==> config.mk <==
export PLATFORM = ihp-sg13g2
export DESIGN_NAME = adc_capture_path
export DESIGN_NICKNAME = d
export VERILOG_FILES = /design/src/rtl/adc_capture_pkg.sv /design/src/rtl/adc_capture_path_tick_gen.sv /design/src/rtl/adc_capture_path.sv
export SDC_FILE = /design/constraint.sdc
export NUM_CORES = 1
export LEC_CHECK = 0
export BUFFER_PORTS_ARGS = -buffer_cell sg13g2_buf_2
export CAP_MARGIN = 20
export CORE_AREA = 18 18 160 163
export CTS_CLUSTER_DIAMETER = 80
export CTS_CLUSTER_SIZE = 8
export DETAILED_ROUTE_END_ITERATION = 7
export DIE_AREA = 0 0 178 181
export GPL_TIMING_DRIVEN = 0
export PLACE_DENSITY = 0.74
export SLEW_MARGIN = 10
export SYNTH_ARGS = -nofsm -noshare
export SYNTH_HDL_FRONTEND = slang
export SYNTH_HIERARCHICAL = 1
export SYNTH_SLANG_ARGS = --single-unit
export TNS_END_PERCENT = 50
==> constraint.sdc <==
create_clock -name clk -period 2.05 [get_ports clk]
set_input_delay 0.5125 -clock clk [delete_from_list [all_inputs] [get_ports clk]]
set_output_delay 0.5125 -clock clk [all_outputs]
set_load 0.03 [all_outputs]
==> src/rtl/adc_capture_pkg.sv <==
// Shared widths and default divider constants for the ADC capture path and timebase.
package adc_capture_pkg;

    localparam int ADC_W        = 8;
    localparam int TIME_W       = 32;
    localparam int AVG_LOG2     = 4;
    localparam int ACC_W        = ADC_W + AVG_LOG2;
    localparam int MS_PER_10MS  = 10;

    localparam int ADC_HALF_DEF = 25;
    localparam int US10_DIV_DEF = 500;
    localparam int MS_DIV_DEF   = 50000;
    localparam int DISP_MS_DEF  = 100;

    // Counter width able to hold 0..n-1, never narrower than one bit.
    function automatic int cnt_width(input int n);
        return (n > 1) ? $clog2(n) : 1;
    endfunction

endpackage

==> src/rtl/adc_capture_path_tick_gen.sv <==
// Free-running 0..N-1 counter; pulse is high for the single cycle the counter sits at N-1.
module tick_gen
    import adc_capture_pkg::*;
#(
    parameter int N = 2
) (
    input  logic clk,
    input  logic rst_n,
    output logic pulse
);

    localparam int            W    = cnt_width(N);
    localparam logic [W-1:0]  LAST = W'(N - 1);

    logic [W-1:0] cnt_q;
    logic [W-1:0] cnt_d;

    always_comb begin
        cnt_d = cnt_q + W'(1);
        if (cnt_q == LAST) begin
            cnt_d = '0;
        end
    end

    always_ff @(posedge clk or negedge rst_n) begin
        if (!rst_n) begin
            cnt_q <= '0;
        end else begin
            cnt_q <= cnt_d;
        end
    end

    assign pulse = (cnt_q == LAST);

endmodule

==> src/rtl/adc_capture_path.sv <==
// Timebase (10 us / 1 ms ticks, uptime counters) plus ADC clock generation, capture, DAC loopback
// and display latch. Define ADC_AVG_EN to display a 16-sample average instead of the raw sample.
module adc_capture_path
    import adc_capture_pkg::*;
#(
    parameter int ADC_HALF = ADC_HALF_DEF,
    parameter int US10_DIV = US10_DIV_DEF,
    parameter int MS_DIV   = MS_DIV_DEF,
    parameter int DISP_MS  = DISP_MS_DEF
) (
    input  logic              clk,
    input  logic              rst_n,
    input  logic [ADC_W-1:0]  adc_data,
    output logic              adc_clk,
    output logic [ADC_W-1:0]  adc_value,
    output logic              sample_valid,
    output logic [ADC_W-1:0]  dac_value,
    output logic [ADC_W-1:0]  disp_value,
    output logic              tick_10us,
    output logic              tick_1ms,
    output logic [TIME_W-1:0] time_ms,
    output logic [TIME_W-1:0] time_10ms
);

    localparam int               DEC_W     = cnt_width(MS_PER_10MS);
    localparam logic [DEC_W-1:0] DEC_LAST  = DEC_W'(MS_PER_10MS - 1);
    localparam int               DISP_W    = cnt_width(DISP_MS);
    localparam logic [DISP_W-1:0] DISP_LAST = DISP_W'(DISP_MS - 1);

    logic half_tick;
    logic capture;
    logic disp_latch;
    logic [ADC_W-1:0] disp_src;

    tick_gen #(.N(US10_DIV)) u_tick_10us (.clk(clk), .rst_n(rst_n), .pulse(tick_10us));
    tick_gen #(.N(MS_DIV))   u_tick_1ms  (.clk(clk), .rst_n(rst_n), .pulse(tick_1ms));
    tick_gen #(.N(ADC_HALF)) u_adc_half  (.clk(clk), .rst_n(rst_n), .pulse(half_tick));

    logic              adc_clk_q,      adc_clk_d;
    logic [ADC_W-1:0]  adc_value_q,    adc_value_d;
    logic              sample_valid_q, sample_valid_d;
    logic [ADC_W-1:0]  dac_value_q,    dac_value_d;
    logic [ADC_W-1:0]  disp_value_q,   disp_value_d;
    logic [TIME_W-1:0] time_ms_q,      time_ms_d;
    logic [TIME_W-1:0] time_10ms_q,    time_10ms_d;
    logic [DEC_W-1:0]  decade_q,       decade_d;
    logic [DISP_W-1:0] disp_cnt_q,     disp_cnt_d;

    // The bus is source-synchronous to adc_clk: sample on the edge that drives it low.
    assign capture    = half_tick && adc_clk_q;
    assign disp_latch = tick_1ms && (disp_cnt_q == DISP_LAST);

    always_comb begin
        adc_clk_d      = adc_clk_q ^ half_tick;
        adc_value_d    = adc_value_q;
        sample_valid_d = capture;
        dac_value_d    = dac_value_q;
        disp_value_d   = disp_value_q;
        time_ms_d      = time_ms_q;
        time_10ms_d    = time_10ms_q;
        decade_d       = decade_q;
        disp_cnt_d     = disp_cnt_q;

        if (capture) begin
            adc_value_d = adc_data;
        end
        if (sample_valid_q) begin
            dac_value_d = adc_value_q;
        end

        if (tick_1ms) begin
            time_ms_d = time_ms_q + TIME_W'(1);
            if (decade_q == DEC_LAST) begin
                decade_d    = '0;
                time_10ms_d = time_10ms_q + TIME_W'(1);
            end else begin
                decade_d = decade_q + DEC_W'(1);
            end
            if (disp_cnt_q == DISP_LAST) begin
                disp_cnt_d = '0;
            end else begin
                disp_cnt_d = disp_cnt_q + DISP_W'(1);
            end
        end

        // disp_src is the registered value, so a same-cycle capture is not seen by the latch.
        if (disp_latch) begin
            disp_value_d = disp_src;
        end
    end

    always_ff @(posedge clk or negedge rst_n) begin
        if (!rst_n) begin
            adc_clk_q      <= 1'b0;
            adc_value_q    <= '0;
            sample_valid_q <= 1'b0;
            dac_value_q    <= '0;
            disp_value_q   <= '0;
            time_ms_q      <= '0;
            time_10ms_q    <= '0;
            decade_q       <= '0;
            disp_cnt_q     <= '0;
        end else begin
            adc_clk_q      <= adc_clk_d;
            adc_value_q    <= adc_value_d;
            sample_valid_q <= sample_valid_d;
            dac_value_q    <= dac_value_d;
            disp_value_q   <= disp_value_d;
            time_ms_q      <= time_ms_d;
            time_10ms_q    <= time_10ms_d;
            decade_q       <= decade_d;
            disp_cnt_q     <= disp_cnt_d;
        end
    end

`ifdef ADC_AVG_EN
    logic [ACC_W-1:0]    acc_q,     acc_d;
    logic [ACC_W-1:0]    acc_sum;
    logic [AVG_LOG2-1:0] avg_cnt_q, avg_cnt_d;
    logic [ADC_W-1:0]    avg_q,     avg_d;

    // 16 x 255 fits in ACC_W bits, so the running sum can never overflow.
    assign acc_sum = acc_q + {{AVG_LOG2{1'b0}}, adc_data};

    always_comb begin
        acc_d     = acc_q;
        avg_cnt_d = avg_cnt_q;
        avg_d     = avg_q;
        if (capture) begin
            if (avg_cnt_q == '1) begin
                avg_d     = acc_sum[ACC_W-1:AVG_LOG2];
                acc_d     = '0;
                avg_cnt_d = '0;
            end else begin
                acc_d     = acc_sum;
                avg_cnt_d = avg_cnt_q + AVG_LOG2'(1);
            end
        end
    end

    always_ff @(posedge clk or negedge rst_n) begin
        if (!rst_n) begin
            acc_q     <= '0;
            avg_cnt_q <= '0;
            avg_q     <= '0;
        end else begin
            acc_q     <= acc_d;
            avg_cnt_q <= avg_cnt_d;
            avg_q     <= avg_d;
        end
    end

    assign disp_src = avg_q;
`else
    assign disp_src = adc_value_q;
`endif

    assign adc_clk      = adc_clk_q;
    assign adc_value    = adc_value_q;
    assign sample_valid = sample_valid_q;
    assign dac_value    = dac_value_q;
    assign disp_value   = disp_value_q;
    assign time_ms      = time_ms_q;
    assign time_10ms    = time_10ms_q;

endmodule

==> summary.md, run 1 <==
| Metric | Value |
|---|---|
| Status | complete, but fails checks |
| Failing checks | fanout limit |
| Hold Crit Class | reg2reg |
| Crit path launch type | flop |
| Row count | 38 |
| Metal4 routed WL | 202 µm |
| P_sw | 0.000975 W |
| Post-DP HPWL | 12900 µm |
| Main flop type after synthesis | dfrbpq_1 |
| WL Metal3 | between 7000 and 8000 µm |
| CP arrival | between 2 and 2.5 ns |
| Syn Inst Count | 477 |
| Die area | roughly 32000 µm² |
| Critical R2R Capture | time_10ms[26] |
| Diodes inserted | 0 |
| Flops & latches, synth | 131 |
| CTS tree | done |
| Register share of total power | around 51% |
| Commonest non-fill, non-tap cell in the layout | dfrbpq_1 |
| Post-route setup slack | 0.0987 ns |
| Reg2Reg Depth | 12 |
| Final hold violation count | 0 |
| Comb power frac | ~1.0% |
| Crit path depth | 12 |
| Most frequent cell on the critical path | buf_4 |
| Most frequent cells in the layout | dfrbpq_1 (127), buf_2 (107), xnor2_1 (70) |
| Die Y | 181 µm |
| Syn nets | 487 |
| Placed Instance Area | 11500 µm² |
| Clock sink total | 131 |
| Detailed Route WL | around 18000 µm |
| Clock Skew | approximately 0.0047 ns |
| Util after Layout | around 65% |
| Final net count | approximately 690 |
| Worst reg2reg setup slack | 0.1 ns |
| Placer Congestion | 0.513 |
| Yosys warnings | 6 |
| Clock power share | a little under half |
| Worst Tran Pin Value | ~0.35 ns |
| Pleak | 544 nW |
| Vias in the first global route | around 4300 |
| VDD IR-drop max | roughly 0.0067 V |
| Normalized max-slew margin | a little under nine tenths |
| CP startpoint | u_tick_1ms/cnt_q[1] |
| Clk Latency, worst-skew pair | between 0.3 and 0.4 ns |
| Antenna viol nets, final | 0 |
| Drt via density | 6.05 |
| First-pass GRT wire length | ~30000 µm |
| Tap cells | 0 |
| Max-fanout violation count | 1 |
| Final period util | between 90% and 100% |
| Metal2 wire length | ~10000 µm |
| Clock-pin slew on the worst setup and hold paths | ~0.02 ns |
| Global route total overflow | 0 |
| Routed WL per cell | between 20 and 30 µm |
| Power, Total | around 0.0068 W |
| Pre-antenna DRT Iters | 4 |
| Top cells by area, synth | dfrbpq_1 (62%), xnor2_1 (9.9%), mux2_1 (4.4%) |
| Average size of a mapped cell | approximately 22 µm² |
| CTS buffer count | between 40 and 50 |
| Starting density of the core | roughly 50% |
| Switch share | ~14% |
| Mapped Area | 10300 µm² |
| WP data required | roughly 2.3 ns |
| Worst-path fanout max | 8 |
| Final instance area | 13200 µm² |
| FMAX | between 500 and 600 MHz |
| DRC | 0 |
| Die width | around 180 µm |
| Tmin final | roughly 2.0 ns |
| Synth top area share | between 60 and 70% |
| Setup crit end | time_10ms[26] |
| Root buf cell | buf_8 |
| Top delay family on crit path | simple AND/OR/NAND/NOR gates |
| Fraction of layout cells with a size suffix above 1 | about 27% |
| Core area | 20300 µm² |
| Port bufs | 101 |
| Post-synth top area cell | dfrbpq_1 |
| I/O pin cnt | slightly above 100 |
| Final setup violating endpoints | 0 |
| Slowest CP cell | or4_1 |
| Initial antenna violation count | 0 |
| Cell Int Power | ~0.0058 W |
| Synth-to-Final Area Change | 28.1% |
| WHS | about 0.27 ns |
| Worst setup EP type | flop |
| All-layer global routing usage | under 10% |
| R2r startpoint | u_tick_1ms/cnt_q[1] |
| Maxcap violations | 0 |
| Vias | just over 4000 |
| Unique masters post-synth | 33 |
| WP buf/inv | 5 |
| Fill cells | around 1000 |
| Maximum clock insertion buffer count | 3 |
| Critical path type | reg2reg |
| Seq/Total Area, Yosys | 62.2% |
| P per Cell Area | slightly above 500 nW/µm² |
| Largest net degree at the start of global routing | 17 |
| Place WS | -0.622 ns |
| Slew Viols, Final | 0 |
| CP cell instances | nand4_1, buf_4, buf_4, nor4_2, buf_4, buf_1, nand3b_1, or4_1, nor3_2, buf_2, nand4_1, xnor2_1 |
| H-tree depth | 5 |
| Delay of the slowest cell on the worst path | 0.28 ns |
| Initial drt markers | about 230 |
==> state kept, by name, summed over array words and instances (netlist names) <==
signal,flops
u_tick_10us/cnt_q,9
sample_valid,1
disp_cnt_q,7
adc_value,8
decade_q,4
time_10ms,32
u_tick_1ms/cnt_q,16
disp_value,8
time_ms,32
dac_value,8
u_adc_half/cnt_q,5
adc_clk,1
==> power by group through the flow <==
stage / Clock, W / Sequential (W) / Combinational (W)
after global routing: 0.00340 / 0.00345 / 0.0000744
final: 0.00323 / 0.00345 / 0.0000674
after global placement: 0 / 0.00348 / 0.0000541
after floorplan: 0 / 0.00348 / 0.00000390
after CTS: 0.00326 / 0.00345 / 0.0000694
after detailed placement: 0 / 0.00347 / 0.0000690
==> worst register-to-register path: cells and delay by family, from the launching register on <==
| kind | cells | stage delay, ns |
|---|---|---|
| flops | 1 | 0.20 |
| simple gates | 6 | 0.96 |
| xor+xnor | 1 | 0.11 |
| buf+inv | 5 | 0.56 |
==> cells by family after synthesis <==
logic type	after synthesis	synth area share, %
mux	25	4.40
xor+xnor	94	13.2
buf+inv	23	1.62
flops	131	62.2
compound gates	14	1.27
simple gates	190	17.3
==> through the flow <==
step                setup TNS, ns  cells
floorplan                       0    477
global placement           -36.03    578
detailed placement         -11.49    608
CTS                       -0.0100    668
global route              -0.0811    679
finish                          0    679
==> worst min-delay path by stage <==
stage,startpoint,to,slack (ns),cells after the start
floorplan,u_tick_10us/cnt_q[0],u_tick_10us/cnt_q[0],0.25,1
global placement,time_10ms[31],time_10ms[31],0.27,1
detailed placement,time_10ms[31],time_10ms[31],0.27,1
CTS,time_10ms[31],time_10ms[31],0.28,1
global route,u_tick_1ms/cnt_q[0],u_tick_1ms/cnt_q[0],0.28,1
finish,time_10ms[31],time_10ms[31],0.27,1
==> cell usage after synthesis (all sizes together) (4+ instances only) <==
cell type  instances
and2               5
and3               6
buf                8
dfrbpq           131
inv               15
mux2              25
nand2             41
nand2b             8
nand3             36
nand4             26
nor2              31
nor2b              4
nor3              13
nor4               9
o21ai              9
xnor2             70
xor2              24
==> timing repair <==
item                       in CTS  in global routing
cloned                          0                  0
gates resized for setup         9                 16
setup buffers                   9                 11
hold buffers                    0                  0
setup endpoints to repair      56                 43
pin swaps                       4                 16
==> layer usage <==
| layer | track usage, % | part of all wire [%] | vias to the layer above |
|---|---|---|---|
| Metal5 | 0 | 0 | - |
| Metal4 | 0 | 1.1 | 0 |
| Metal3 | 11.4 | 41 | 63 |
| Metal2 | 20.6 | 57 | 1889 |
| Metal1 | - | - | 2154 |
==> layout make-up <==
class	count	area, µm²	area share [%]
repair buffers	151	1330	10.1
plain buffers	7	78.0	0.591
clock buffers	49	1500	11.4
inverters	15	81.6	0.618
clock inverters	3	16.3	0.124
flip-flops and latches	131	6420	48.6
multi-input cells	323	3780	28.6
Power figures use the tool's default switching activity.
==> run 2: changes to the inputs <==
CELL_PAD_IN_SITES_DETAIL_PLACEMENT = 0   (was not set)
CELL_PAD_IN_SITES_GLOBAL_PLACEMENT = 1   (was not set)
CORE_AREA = 18 18 169 172   (was 18 18 160 163)
DIE_AREA = 0 0 187 190   (was 0 0 178 181)
PLACE_DENSITY = 0.78   (was 0.74)
==> run 2 against run 1 <==
Net effect:
- clock power is essentially flat
- the run still ends with fanout limit unresolved
- global-route usage is 0.98 points lower
- largest cell class unchanged
- die area is 10% higher
- sequential power barely moved
- sequential share of layout area increased by 0.24 points
- critical path type unchanged
==> summary.md, run 2 (synthesis gave the netlist of run 1 again) <==
| Metric | Value |
|---|---|
| Metal2 wire length | 10100 µm (-3.0%) |
| VDD IR-drop max | 0.00388 V (-42%) |
| Fraction of layout cells with a size suffix above 1 | 26.8% (-0.49 points) |
| FMAX | 503 MHz (-1.8%) |
| Starting density of the core | 45.3% (-5.4 points) |
| Final hold violation count | 0 (unchanged) |
| P per Cell Area | 513 nW/µm² (+0.45%) |
| Post-route setup slack | 0.0639 ns (-0.0348 ns) |
| Clock Skew | 0.00658 ns (+0.00185 ns) |
| Clock-pin slew on the worst setup and hold paths | 0.02 ns (about the same) |
| Status | complete, but fails checks |
| Global route total overflow | 0 (unchanged) |
| Delay of the slowest cell on the worst path | 0.21 ns (-0.07 ns) |
| Placer Congestion | 0.525 (+2.3%) |
| Vias in the first global route | 4170 (-2.9%) |
| H-tree depth | 5 (unchanged) |
| Initial antenna violation count | 0 (unchanged) |
| Slowest CP cell | dfrbpq_1 |
| Final net count | 678 (-1.5%) |
| Critical path type | reg2reg |
| Synth-to-Final Area Change | 27.4% |
| Worst-path fanout max | 8 (unchanged) |
| Place WS | -0.616 ns (+0.00578 ns) |
| Pleak | 707 nW (+30%) |
| Die area | 35500 µm² (+10%) |
| Largest net degree at the start of global routing | 17 (unchanged) |
| Routed WL per cell | 26.8 µm (+0.48%) |
| Core area | 22800 µm² (+12%) |
| Initial drt markers | 122 (-46%) |
| Max-fanout violation count | 1 (unchanged) |
| CP arrival | 2.23 ns (+0.04 ns) |
| Maximum clock insertion buffer count | 3 (unchanged) |
| Port bufs | 101 (unchanged) |
| Pre-antenna DRT Iters | 4 (unchanged) |
| Most frequent cells in the layout | dfrbpq_1 (130), buf_2 (106), xnor2_1 (70) |
| Commonest non-fill, non-tap cell in the layout | dfrbpq_1 |
| Slew Viols, Final | 0 (unchanged) |
| Drt via density | 5.94 (-1.8%) |
| WP data required | 2.30 ns (about the same) |
| Maxcap violations | 0 (unchanged) |
| Clock sink total | 131 (unchanged) |
| Crit path launch type | flop |
| Diodes inserted | 0 (unchanged) |
| I/O pin cnt | 102 (unchanged) |
| Normalized max-slew margin | 86.2% (about the same) |
| Failing checks | fanout limit |
| Final setup violating endpoints | 0 (unchanged) |
| Clk Latency, worst-skew pair | 0.37 ns (about the same) |
| CTS tree | done |
| Row count | 40 (+5.3%) |
| Tmin final | 1.99 ns (+0.0348 ns) |
| Util after Layout | 57.6% (-7.3 points) |
| Tap cells | 0 (unchanged) |
| Metal4 routed WL | 111 µm (-45%) |
| WL Metal3 | 7730 µm (+2.9%) |
| Die Y | 190 µm (+5.0%) |
| Detailed Route WL | 18000 µm (-1.0%) |
| First-pass GRT wire length | 28000 µm (-4.1%) |
| Antenna viol nets, final | 0 (unchanged) |
| Worst Tran Pin Value | 0.347 ns (+0.000528 ns) |
| Post-DP HPWL | 13000 µm (+0.94%) |
| Most frequent cell on the critical path | buf_4 |
| DRC | 0 (unchanged) |
| Hold Crit Class | reg2reg |
| CTS buffer count | 49 (unchanged) |
| All-layer global routing usage | 6.79% (-0.98 points) |
| Final period util | 96.9% (+1.7 points) |
| CP cell instances | nand4_1, buf_4, buf_4, nor4_2, buf_2, nand3b_1, buf_4, or4_1, buf_4, nor3_2, nand4_1, xnor2_1 |
| Die width | 187 µm (+5.1%) |
| Worst setup EP type | flop |
| Vias | 3972 (-3.3%) |
| Root buf cell | buf_8 |
-- run 2: cell types whose count changed in the layout (fill, tap and decap cells not counted), sizes merged --
cell / previous run / this run
buf: 207 / 197
-- run 2: metal layers --
metal | part of all wire [%] | vias up | GRT usage (%)
Metal4 | 0.62 | 2 | 0
Metal3 | 43 | 39 | 10.5
Metal5 | 0.022 | - | 0
Metal1 | - | 2127 | -
Metal2 | 56 | 1804 | 17.3
-- run 2: area by class of cell --
type                            count  area (µm²)
Buffer                              7        78.0
Clock buffer                       49        1500
Clock inverter                      3        16.3
Fill cell                        1137        9650
Inverter                           15        81.6
Multi-Input combinational cell    323        3760
Sequential cell                   131        6420
Timing Repair Buffer              141        1270
-- run 2: critical path, delay by kind of cell (launching register included) --
kind | cells | cell delay [ns]
xor gates and xnor gates | 1 | 0.12
buffers and inverters | 5 | 0.56
and+or+nand+nor | 6 | 0.99
DFF | 1 | 0.21
-- run 2: report_power, final --
part,switching [W],internal (W),total [W]
clock network,0.000912,0.00231,0.00323
logic,0.0000479,0.0000182,0.0000662
registers,0.00000491,0.00344,0.00345
-- run 2: worst paths after layout --
kind / startpoint / to / slack, ns / cells past startpoint
max in group asynchronous: rst_n / time_10ms[5] / 0.79 / 5
min in group asynchronous: rst_n / u_tick_10us/cnt_q[8] / 0.67 / 3
worst min register to register: u_tick_1ms/cnt_q[0] / u_tick_1ms/cnt_q[0] / 0.27 / 1
worst min-delay path: u_tick_1ms/cnt_q[0] / u_tick_1ms/cnt_q[0] / 0.27 / 1
worst max register to register: u_tick_1ms/cnt_q[2] / time_10ms[30] / 0.06 / 12
worst max-delay path: u_tick_1ms/cnt_q[2] / time_10ms[30] / 0.06 / 12
-- run 2: stage by stage --
step           hold WS [ns]  cells  setup TNS (ns)  instance area (µm²)  power, W
2_1_floorplan         0.255    477               0                10300   0.00349
3_3_place_gp          0.267    578          -39.47                11200   0.00354
3_5_place_dp          0.267    607          -12.62                11400   0.00354
4_1_cts               0.278    661        -0.00514                13000   0.00678
5_1_grt               0.284    669          -0.270                13100   0.00691
6_report              0.273    669               0                13100   0.00674
-- run 2: timing repair --
action	CTS	global route
hold buffers	0	0
gates resized for setup	11	8
pin swaps	3	8
cloned	0	0
setup endpoints to repair	45	32
hold endpoints to repair	0	0
setup buffers	3	8
==> run 3: changes to the inputs <==
ABC_AREA = 1   (was not set)
CTS_CLUSTER_SIZE = 5   (was 8)
PLACE_DENSITY = 0.79   (was 0.78)
==> run 3 against run 2 <==
Net effect:
- the run ends with fanout limit, setup timing unresolved
- register-to-register slack lost 0.11 ns
- non-clock buffer count grew 67
- largest cell class unchanged
- clock power is essentially flat
- clock skew grew 0.016 ns
- critical endpoint is now time_ms[29]
- routed wire length grew 8.4%
- die area is the same
- sequential share of layout area shrank 1.4 points
- setup slack lost 0.11 ns
- critical path depth grew 6
- sequential power is essentially flat
- cell area grew 3.1%
==> summary.md, run 3 <==
| Metric | Value |
|---|---|
| Status | complete, but fails checks |
| Failing checks | fanout limit, setup timing |
| Register Area | 6430 µm² (+0.17%) |
| DRC | 0 (unchanged) |
| Vias | 4391 (+11%) |
| Placed Instance Area | 11200 µm² (-2.0%) |
| First-pass GRT wire length | 31100 µm (+11%) |
| Tmin final | 2.09 ns (+0.108 ns) |
| I/O pin cnt | 102 (unchanged) |
| Commonest non-fill, non-tap cell in the layout | dfrbpq_1 |
| Final hold violation count | 0 (unchanged) |
| Placer Congestion | 0.519 (-1.2%) |
| Cell Int Power | 0.00578 W (about the same) |
| Initial drt markers | 150 (+23%) |
| Seq/Total Area, Yosys | 63.5% (+1.3 points) |
| Synth top area share | 63.5% (+1.3 points) |
| Flops & latches, synth | 131 (unchanged) |
| Antenna viol nets, final | 0 (unchanged) |
| Worst setup EP type | flop |
| Pre-antenna DRT Iters | 4 (unchanged) |
| Port bufs | 101 (unchanged) |
| Worst-path fanout max | 4 (-4) |
| Tap cells | 0 (unchanged) |
| Main flop type after synthesis | dfrbpq_1 |
| Critical path type | reg2reg |
| Vias in the first global route | 4727 (+13%) |
| Hold-fix buffers at CTS | 0 (unchanged) |
| Normalized max-slew margin | 89.7% (+3.5 points) |
| Pleak | 682 nW (-3.6%) |
| Detailed Route WL | 19500 µm (+8.4%) |
| Die width | 187 µm (unchanged) |
| VDD IR-drop max | 0.0156 V (+300%) |
| Most common cell in the netlist | dfrbpq_1 |
| Worst Tran Pin Value | 0.258 ns (-0.0885 ns) |
| CTS buffer count | 49 (unchanged) |
| Maximum clock insertion buffer count | 3 (unchanged) |
| Max-fanout violation count | 1 (unchanged) |
| Post-synth top area cell | dfrbpq_1 |
| Comb power frac | 1.0% (about the same) |
| Diodes inserted | 0 (unchanged) |
| Largest net degree at the start of global routing | 17 (unchanged) |
| Final net count | 803 (+18%) |
| Initial antenna violation count | 0 (unchanged) |
| Row count | 40 (unchanged) |
| Hold Crit Class | reg2reg |
| Clock Skew | 0.0228 ns (+0.0162 ns) |
| Commonest cells in the netlist | dfrbpq_1 (131), inv_1 (65), nand2_1 (56) |
| Fill cells | 1147 (+0.88%) |
| Metal2 wire length | 11000 µm (+9.0%) |
| Top cells by area, synth | dfrbpq_1 (64%), xnor2_1 (5.0%), nand2_1 (4.0%) |
| WHS | 0.273 ns (-0.0000310 ns) |
| Clock-pin slew on the worst setup and hold paths | 0.03 ns (about the same) |
| Fraction of layout cells with a size suffix above 1 | 28.2% (+1.4 points) |
| Final period util | 102% (+5.3 points) |
| Syn Inst Count | 532 (+12%) |
| Root buf cell | buf_8 |
| WL Metal3 | 7970 µm (+3.2%) |
| Maxcap violations | 0 (unchanged) |
| CTS tree | done |
| Unrepaired setup endpoints after global routing | yes |
| Average size of a mapped cell | 19.0 µm² (-12%) |
| Starting density of the core | 44.3% (-0.94 points) |
| Yosys warnings | 6 (unchanged) |
| Crit path launch type | flop |
| Area of the multi-input gates | 3400 µm² (-9.7%) |
| WP data required | 2.30 ns (about the same) |
| Post-route setup slack | -0.0441 ns (-0.108 ns) |
| Routed WL per cell | 24.5 µm (-8.8%) |
| Metal4 routed WL | 465 µm (+320%) |
| Drt via density | 5.52 (-7.0%) |
| All-layer global routing usage | 7.63% (+0.84 points) |
| Power, Total | 0.00677 W (+0.50%) |
| Final instance area | 13500 µm² (+3.1%) |
| Global route total overflow | 0 (unchanged) |
| Clk Latency, worst-skew pair | 0.38 ns (about the same) |
| P_sw | 0.000993 W (+2.9%) |
| Switch share | 14.7% (+0.35 points) |
| Register share of total power | 50.9% (-0.3 points) |
| H-tree depth | 5 (unchanged) |
| Unique masters post-synth | 25 (-24%) |
| FMAX | 478 MHz (-5.2%) |
| Die area | 35500 µm² (unchanged) |
| P per Cell Area | 500 nW/µm² (-2.5%) |
| Mapped Area | 10100 µm² (-2.1%) |
| Die Y | 190 µm (unchanged) |
| Final TNS setup | -0.129 ns (-0.129 ns) |
| CP arrival | 2.34 ns (+0.11 ns) |
| Final setup violating endpoints | 4 (+4) |
| Synth-to-Final Area Change | 34.1% |
| Slew Viols, Final | 0 (unchanged) |
| Post-DP HPWL | 13100 µm (+0.99%) |
| Core area | 22800 µm² (unchanged) |
| Clock sink total | 131 (unchanged) |
| Syn nets | 542 (+11%) |
| Clock power share | 48.1% (+0.3 points) |
| Most frequent cells in the layout | dfrbpq_1 (124), buf_1 (106), buf_2 (105) |
| Place WS | -0.754 ns (-0.138 ns) |
[run 3: changes by cell type in the layout (fill, tap and decap cells not counted), sizes merged, moves of 5 or more]
cell / delta
nand2b: -7
buf: +68
mux2: -25
nor2: +28
a21oi: +40
inv: +52
nand4: -15
nand3: -19
nor2b: +19
nor3: +14
and2: -5
nand2: +22
xnor2: -35
and3: -5
[run 3: logic make-up (layout without fill, tap and decap cells)]
family,Yosys count,in the layout,synth area share [%]
buffers and inverters,72,335,4.01
xor gates and xnor gates,62,62,8.91
DFF,131,131,63.5
AOI/OAI and AO/OA,57,57,5.14
and+or+nand+nor,210,210,18.4
[run 3: power groups by stage]
stage / clock (W) / combinational (W) / sequential (W)
final: 0.00326 / 0.0000704 / 0.00345
after global routing: 0.00343 / 0.0000781 / 0.00345
after CTS: 0.00328 / 0.0000724 / 0.00345
after detailed placement: 0 / 0.0000718 / 0.00347
after global placement: 0 / 0.0000591 / 0.00348
after floorplan: 0 / 0.00000666 / 0.00348
[run 3: through the flow]
step | cells | utilization [%]
floorplan | 532 | -
global placement | 633 | 48.4
detailed placement | 660 | 49.2
CTS | 809 | 59.4
global route | 795 | 59.4
finish | 795 | 59.4
[run 3: path summary, 6_finish.rpt]
| check | from | endpoint | slack [ns] | cells past startpoint |
|---|---|---|---|---|
| min reg2reg | time_ms[31] | time_ms[31] | 0.27 | 1 |
| min in group asynchronous | rst_n | time_ms[23] | 0.53 | 2 |
| min | time_ms[31] | time_ms[31] | 0.27 | 1 |
| max in group asynchronous | rst_n | time_10ms[15] | 0.73 | 5 |
| max reg2reg | u_tick_1ms/cnt_q[3] | time_ms[29] | -0.04 | 18 |
| max | u_tick_1ms/cnt_q[3] | time_ms[29] | -0.04 | 18 |
[run 3: layout make-up]
type	count	share of cell area [%]
flip-flops and latches	131	47.5
multi-input cells	329	25.1
repair buffers	210	13.1
clock buffers	50	11.2
inverters	67	2.77
plain buffers	5	0.268
clock inverters	3	0.121
[run 3: what timing repair did]
item,4_1_cts,5_1_grt
pin swaps,16,17
hold endpoints to repair,0,0
setup endpoints to repair,41,35
setup buffers,99,14
gates resized for setup,22,27
[run 3: per-layer routing]
metal	vias up	global-route usage (%)	part of all wire (%)
Metal5	-	0	0
Metal4	0	0.209	2.4
Metal3	66	11.3	41
Metal2	1961	19.8	57
Metal1	2364	-	-
[run 3: critical path, cell delays in order, from the launching register on]
cell	delay, ns
dfrbpq_1	0.20
inv_2	0.05
nor3_2	0.12
nand4_1	0.13
buf_1	0.11
inv_2	0.04
buf_8	0.07
nand2_1	0.11
nor4_2	0.14
nand3b_1	0.13
buf_4	0.12
nor2b_2	0.08
nand2_2	0.10
nor2b_2	0.09
nand2_2	0.08
nor2b_2	0.09
nor2b_2	0.14
nand2_1	0.07
xnor2_1	0.10
